<file path="src/rtl/ddc_out_packer_pkg.sv">
// Shared definitions for the DDC output packing stage: sample width,
// packed word width and the I/Q pairing state encoding.
package ddc_out_packer_pkg;

    localparam int FILTERBITWIDTH = 16;
    localparam int PACKWIDTH      = 2 * FILTERBITWIDTH;

    typedef enum logic [1:0] {
        IDLE   = 2'd0,
        HAVE_I = 2'd1,
        HAVE_Q = 2'd2
    } pack_state_t;

endpackage

</file>
<file path="src/rtl/ddc_sync_fifo.sv">
// Register-based synchronous FIFO. Occupancy is tracked by an explicit level
// counter so full/empty never depend on pointer equality. The head word is
// read straight out of the register array, so it holds steady while nothing
// is popped.
module ddc_sync_fifo #(
    parameter int WIDTH     = 32,
    parameter int DEPTH     = 8,
    parameter int ADDRWIDTH = 3
) (
    input  logic                 clk,
    input  logic                 rst,
    input  logic                 wr_en,
    input  logic [WIDTH-1:0]     wr_data,
    input  logic                 rd_en,
    output logic [WIDTH-1:0]     head,
    output logic [ADDRWIDTH:0]   level,
    output logic                 full,
    output logic                 empty
);

    localparam logic [ADDRWIDTH:0] FULL_LEVEL = (ADDRWIDTH + 1)'(DEPTH);

    logic [WIDTH-1:0]     mem [DEPTH];
    logic [ADDRWIDTH-1:0] wr_ptr;
    logic [ADDRWIDTH-1:0] rd_ptr;
    logic                 do_read;
    logic                 do_write;

    assign full     = (level == FULL_LEVEL);
    assign empty    = (level == '0);
    assign do_read  = rd_en && !empty;
    // A pop in the same cycle frees a slot, so a write into a full FIFO is
    // still accepted when it coincides with a read.
    assign do_write = wr_en && (!full || do_read);
    assign head     = mem[rd_ptr];

    // Storage array; cleared on reset so the head reads as zero when empty.
    always_ff @(posedge clk or negedge rst) begin
        if (!rst) begin
            for (int k = 0; k < DEPTH; k++) begin
                mem[k] <= '0;
            end
        end else if (do_write) begin
            mem[wr_ptr] <= wr_data;
        end
    end

    // Pointers wrap naturally because DEPTH is a power of two; the level
    // counter is left alone when a read and a write happen together.
    always_ff @(posedge clk or negedge rst) begin
        if (!rst) begin
            wr_ptr <= '0;
            rd_ptr <= '0;
            level  <= '0;
        end else begin
            if (do_write) begin
                wr_ptr <= wr_ptr + 1'b1;
            end
            if (do_read) begin
                rd_ptr <= rd_ptr + 1'b1;
            end
            case ({do_write, do_read})
                2'b10:   level <= level + 1'b1;
                2'b01:   level <= level - 1'b1;
                default: level <= level;
            endcase
        end
    end

endmodule

</file>
<file path="src/rtl/ddc_out_packer.sv">
// Pairs strobed I and Q samples into {I,Q} words, buffers them in a small
// FIFO and presents them downstream with valid/ready. Alignment violations
// and dropped words are reported through sticky flags.
module ddc_out_packer #(
    parameter int FILTERBITWIDTH = 16,
    parameter int FIFODEPTH      = 8,
    parameter int ADDRWIDTH      = 3
) (
    input  logic                          clk,
    input  logic                          rst,
    input  logic                          pack_en,
    input  logic                          i_flag,
    input  logic [FILTERBITWIDTH-1:0]     i_data,
    input  logic                          q_flag,
    input  logic [FILTERBITWIDTH-1:0]     q_data,
    input  logic                          out_ready,
    input  logic                          clr_status,
    output logic                          out_valid,
    output logic [2*FILTERBITWIDTH-1:0]   out_data,
    output logic [ADDRWIDTH:0]            fifo_level,
    output logic                          overflow,
    output logic                          align_err
);

    import ddc_out_packer_pkg::*;

    pack_state_t                   state;
    logic [FILTERBITWIDTH-1:0]     held;
    logic [2*FILTERBITWIDTH-1:0]   pack_word;
    logic                          pack_valid;
    logic                          fifo_full;
    logic                          fifo_empty;
    logic                          overflow_set;
    logic                          align_set;

    assign out_valid    = !fifo_empty;
    // The FIFO accepts a write while full only when the head is popped in the
    // same cycle, so that is the one case that does not count as a drop.
    assign overflow_set = pack_valid && fifo_full && !(out_ready && out_valid);
    // A repeated strobe on the side already held, without its partner.
    assign align_set    = pack_en &&
                          (((state == HAVE_I) && i_flag && !q_flag) ||
                           ((state == HAVE_Q) && q_flag && !i_flag));

    // Pairing FSM with held sample and one-cycle pack register.
    always_ff @(posedge clk or negedge rst) begin
        if (!rst) begin
            state      <= IDLE;
            held       <= '0;
            pack_word  <= '0;
            pack_valid <= 1'b0;
        end else begin
            pack_valid <= 1'b0;
            if (!pack_en) begin
                state <= IDLE;
                held  <= '0;
            end else begin
                case (state)
                    IDLE: begin
                        if (i_flag && q_flag) begin
                            pack_word  <= {i_data, q_data};
                            pack_valid <= 1'b1;
                        end else if (i_flag) begin
                            held  <= i_data;
                            state <= HAVE_I;
                        end else if (q_flag) begin
                            held  <= q_data;
                            state <= HAVE_Q;
                        end
                    end
                    HAVE_I: begin
                        if (q_flag) begin
                            pack_word  <= {held, q_data};
                            pack_valid <= 1'b1;
                            if (i_flag) begin
                                held <= i_data;
                            end else begin
                                state <= IDLE;
                            end
                        end else if (i_flag) begin
                            held <= i_data;
                        end
                    end
                    HAVE_Q: begin
                        if (i_flag) begin
                            pack_word  <= {i_data, held};
                            pack_valid <= 1'b1;
                            if (q_flag) begin
                                held <= q_data;
                            end else begin
                                state <= IDLE;
                            end
                        end else if (q_flag) begin
                            held <= q_data;
                        end
                    end
                    default: state <= IDLE;
                endcase
            end
        end
    end

    // Sticky status flags; a new set event takes priority over a clear.
    always_ff @(posedge clk or negedge rst) begin
        if (!rst) begin
            overflow  <= 1'b0;
            align_err <= 1'b0;
        end else begin
            overflow  <= overflow_set | (overflow  & ~clr_status);
            align_err <= align_set    | (align_err & ~clr_status);
        end
    end

    ddc_sync_fifo #(
        .WIDTH     (2 * FILTERBITWIDTH),
        .DEPTH     (FIFODEPTH),
        .ADDRWIDTH (ADDRWIDTH)
    ) u_fifo (
        .clk     (clk),
        .rst     (rst),
        .wr_en   (pack_valid),
        .wr_data (pack_word),
        .rd_en   (out_ready),
        .head    (out_data),
        .level   (fifo_level),
        .full    (fifo_full),
        .empty   (fifo_empty)
    );

endmodule

</file>
<file path="config.mk">
export PLATFORM = ihp-sg13g2
export DESIGN_NAME = ddc_out_packer
export DESIGN_NICKNAME = d
export VERILOG_FILES = /design/src/rtl/ddc_out_packer_pkg.sv /design/src/rtl/ddc_sync_fifo.sv /design/src/rtl/ddc_out_packer.sv
export SDC_FILE = /design/constraint.sdc
export NUM_CORES = 1
export LEC_CHECK = 0
export CORE_ASPECT_RATIO = 1.2
export CORE_MARGIN = 20
export CORE_UTILIZATION = 65
export CTS_CLUSTER_SIZE = 7
export DETAILED_ROUTE_END_ITERATION = 6
export DONT_BUFFER_PORTS = 1
export PLACE_DENSITY_LB_ADDON = 0.05
export SYNTH_ARGS = -nofsm -noshare
export SYNTH_HDL_FRONTEND = slang
export SYNTH_SLANG_ARGS = --single-unit
</file>
<file path="constraint.sdc">
create_clock -name clk -period 1.9 [get_ports clk]
set_input_delay 0.285 -clock clk [delete_from_list [all_inputs] [get_ports clk]]
set_output_delay 0.285 -clock clk [all_outputs]
set_load 0.02 [all_outputs]
</file>
==> impl_metrics.ini <==
[worst_setup_path]
startpoint_type = register
criticalPathCategory = register to primary output
path_cells = buf_2 > buf_2 > mux4_1 > mux2_1
path_max_fanout = 7
r2r_cells = 5
required_ns = 1.62
cp-end-kind = primary output
cp_slowest_stage_delay_ns = 0.32
worstPathArrival_ns = 1.51
cp_common_cell = buf_2
cp_slowest_cell = dfrbpq_1

[cts]
holdBufCountCts = 0
clk_pin_slew_ns = 0.03
root_buffer = buf_8
ctsResizeCount = 0
cts_max_level = 3
cts-buffers-inserted = 55
cts_sinks = 319
clk_latency_ns = 0.32
cts_tree = done
clock_path_buffers = 3
cts_setup_buffers = 0

[grt]
grt_first_pass_wirelength_um = 67910
grt_remaining_overflow = 0
grt_start_max_net_pins = 320
grt_usage_pct = 9.567
antenna_found_initial = 0
grt_pass1_vias = 9494

[synth]
synthMuxAreaShare_pct = 28.99
yosysWarnings = 1
synthXorXnorAreaFrac_pct = 0.3145
synth_comb_area_leader = multiplexers
ys.flop_type = dfrbpq_1
syn_nets = 1141
avgSynthCellArea_um2 = 25.13
yosys-top-cells-count = 319 x dfrbpq_1, 308 x mux2_1, 86 x a21oi_1, 64 x buf_1, 64 x mux4_1
synth.top_cell.area_share_pct = 56.43
synth_compound_area_share_pct = 3.702
synth.top_cells.by_area = dfrbpq_1 56%, mux2_1 20%, mux4_1 8.8%
syn-cell-area_um2 = 27690
ys_seq_area_share_pct = 56.43
ys_types = 32
synth-simple-area-share_pct = 4.849
yosysMostFrequentCell = dfrbpq_1
ys_ff_latch = 319
syn-instance-count = 1102
synth_largest_area_cell = dfrbpq_1

[floorplan]
die_area_um2 = 60780
io_pins = 78
die_h_um = 266.1
start_util_pct = 65.99
rows = 59
taps = 0
design.core.area_um2 = 41960
dieWidth_um = 228.4

[detailed_routing]
drc = 0
wl_per_cell_um = 37.04
wirelength_um = 43890
vias = 8599
firstDrtPassIters = 4
via_per_inst = 7.257
ant_nets = 0
drtIter0Drc = 456

[place]
portBuffers = 0
place_congestion = 0.5202
place_hpwl_um = 30850

[hold_path]
min_path_type = input pin to register
whs_path_depth = 1

[sta]
tightest_slew_ns = 0.8946
skew_ns = 0.008273
rsz0062_at_grt = false
min_period_ns = 1.797
relSlewSlack_pct = 64.32
timing.fmax_mhz = 556.5
finalMaxSlewViolations = 0
drv_fanout = 0
fin_crit_sh_pct = 94.58
final.setup.tns_ns = 0
finalSetupViolCount = 0
hold_viol_final = 0

[pwr]
ir_worst_vdd_v = 0.007600
power_density_nw_per_um2 = 867.5
p_leak_nw = 1006

[cells_and_area]
diodes = 0
fin_util_pct = 71.27
drive_above_1_share_pct = 8.354
syn_to_final_growth_pct = 8.007
nNetsFinal = 1223

[run]
max-cap-violations = 0

[run_status]
outcome = complete, no violations
-- where the power goes --
group          internal (mW)  switching (mW)
logic                   3.67            2.49
clock network           4.03            1.98
registers               12.8            1.00
total                   20.5            5.47
-- worst paths after layout --
path                       slack (ns)              from              end
min in group asynchronous        0.11               rst   u_fifo.mem[54]
max in group asynchronous        1.21               rst  u_fifo.mem[208]
setup / recovery                 0.10  u_fifo.rd_ptr[0]      out_data[0]
hold / removal                   0.05        clr_status         overflow
setup reg to reg                 0.14   u_fifo.level[2]  u_fifo.mem[108]
hold reg to reg                  0.30     pack_word[14]    pack_word[14]
-- routing by layer --
metal / wire [um] / up-vias / GRT usage, %
Metal4: 418 / 0 / 0
Metal5: 0 / - / 0
Metal3: 20700 / 75 / 15.97
Metal2: 22780 / 4083 / 23.03
Metal1: - / 4441 / -
-- layout by cell type (no fill, tap or decap), drive strengths merged, types with 8 or more instances in the layout --
master	count
inv	22
nand2b	8
nor2	53
nand3	19
buf	204
mux4	64
o21ai	21
nor2b	43
mux2	308
dfrbpq	319
a21oi	86
-- state kept, by name, summed over array words and instances, names as in the netlist, 2 cells and up --
register,cells
u_fifo.rd_ptr,3
u_fifo.level,4
state,2
pack_word,32
u_fifo.mem,256
u_fifo.wr_ptr,3
held,16
-- metrics by stage --
step                power, mW  hold slack, ns  area, um^2  std cells  setup slack (ns)
CTS                     26.08         0.03303       29910       1185           0.09433
floorplan               18.69          0.2859       27690       1102            0.5697
finish                  25.95         0.05449       29910       1185            0.1031
global route            26.92         0.03275       29910       1185          0.007971
global placement        20.00          0.2914       27500       1127            0.1755
detailed placement      20.10          0.2924       27500       1127            0.1256
-- critical path, delay by kind of cell, from the launching register on --
kind	cells	cell delay, ns
mux	2	0.47
buf+inv	2	0.41
flops	1	0.32
-- cells by family (layout without fill, tap and decap cells) --
kind of cell	count (synthesis)	after routing
xor+xnor	6	6
simple gates	151	151
buf+inv	143	226
compound gates	111	111
flops	319	319
mux	372	372
-- cell type report --
| type | count | area, um^2 |
|---|---|---|
| Sequential cell | 319 | 15630 |
| Fill cell | 1611 | 12050 |
| Multi-Input combinational cell | 640 | 10480 |
| Clock buffer | 58 | 2413 |
| Timing Repair Buffer | 146 | 1265 |
| Inverter | 22 | 121.6 |
Power figures use the tool's default switching activity.
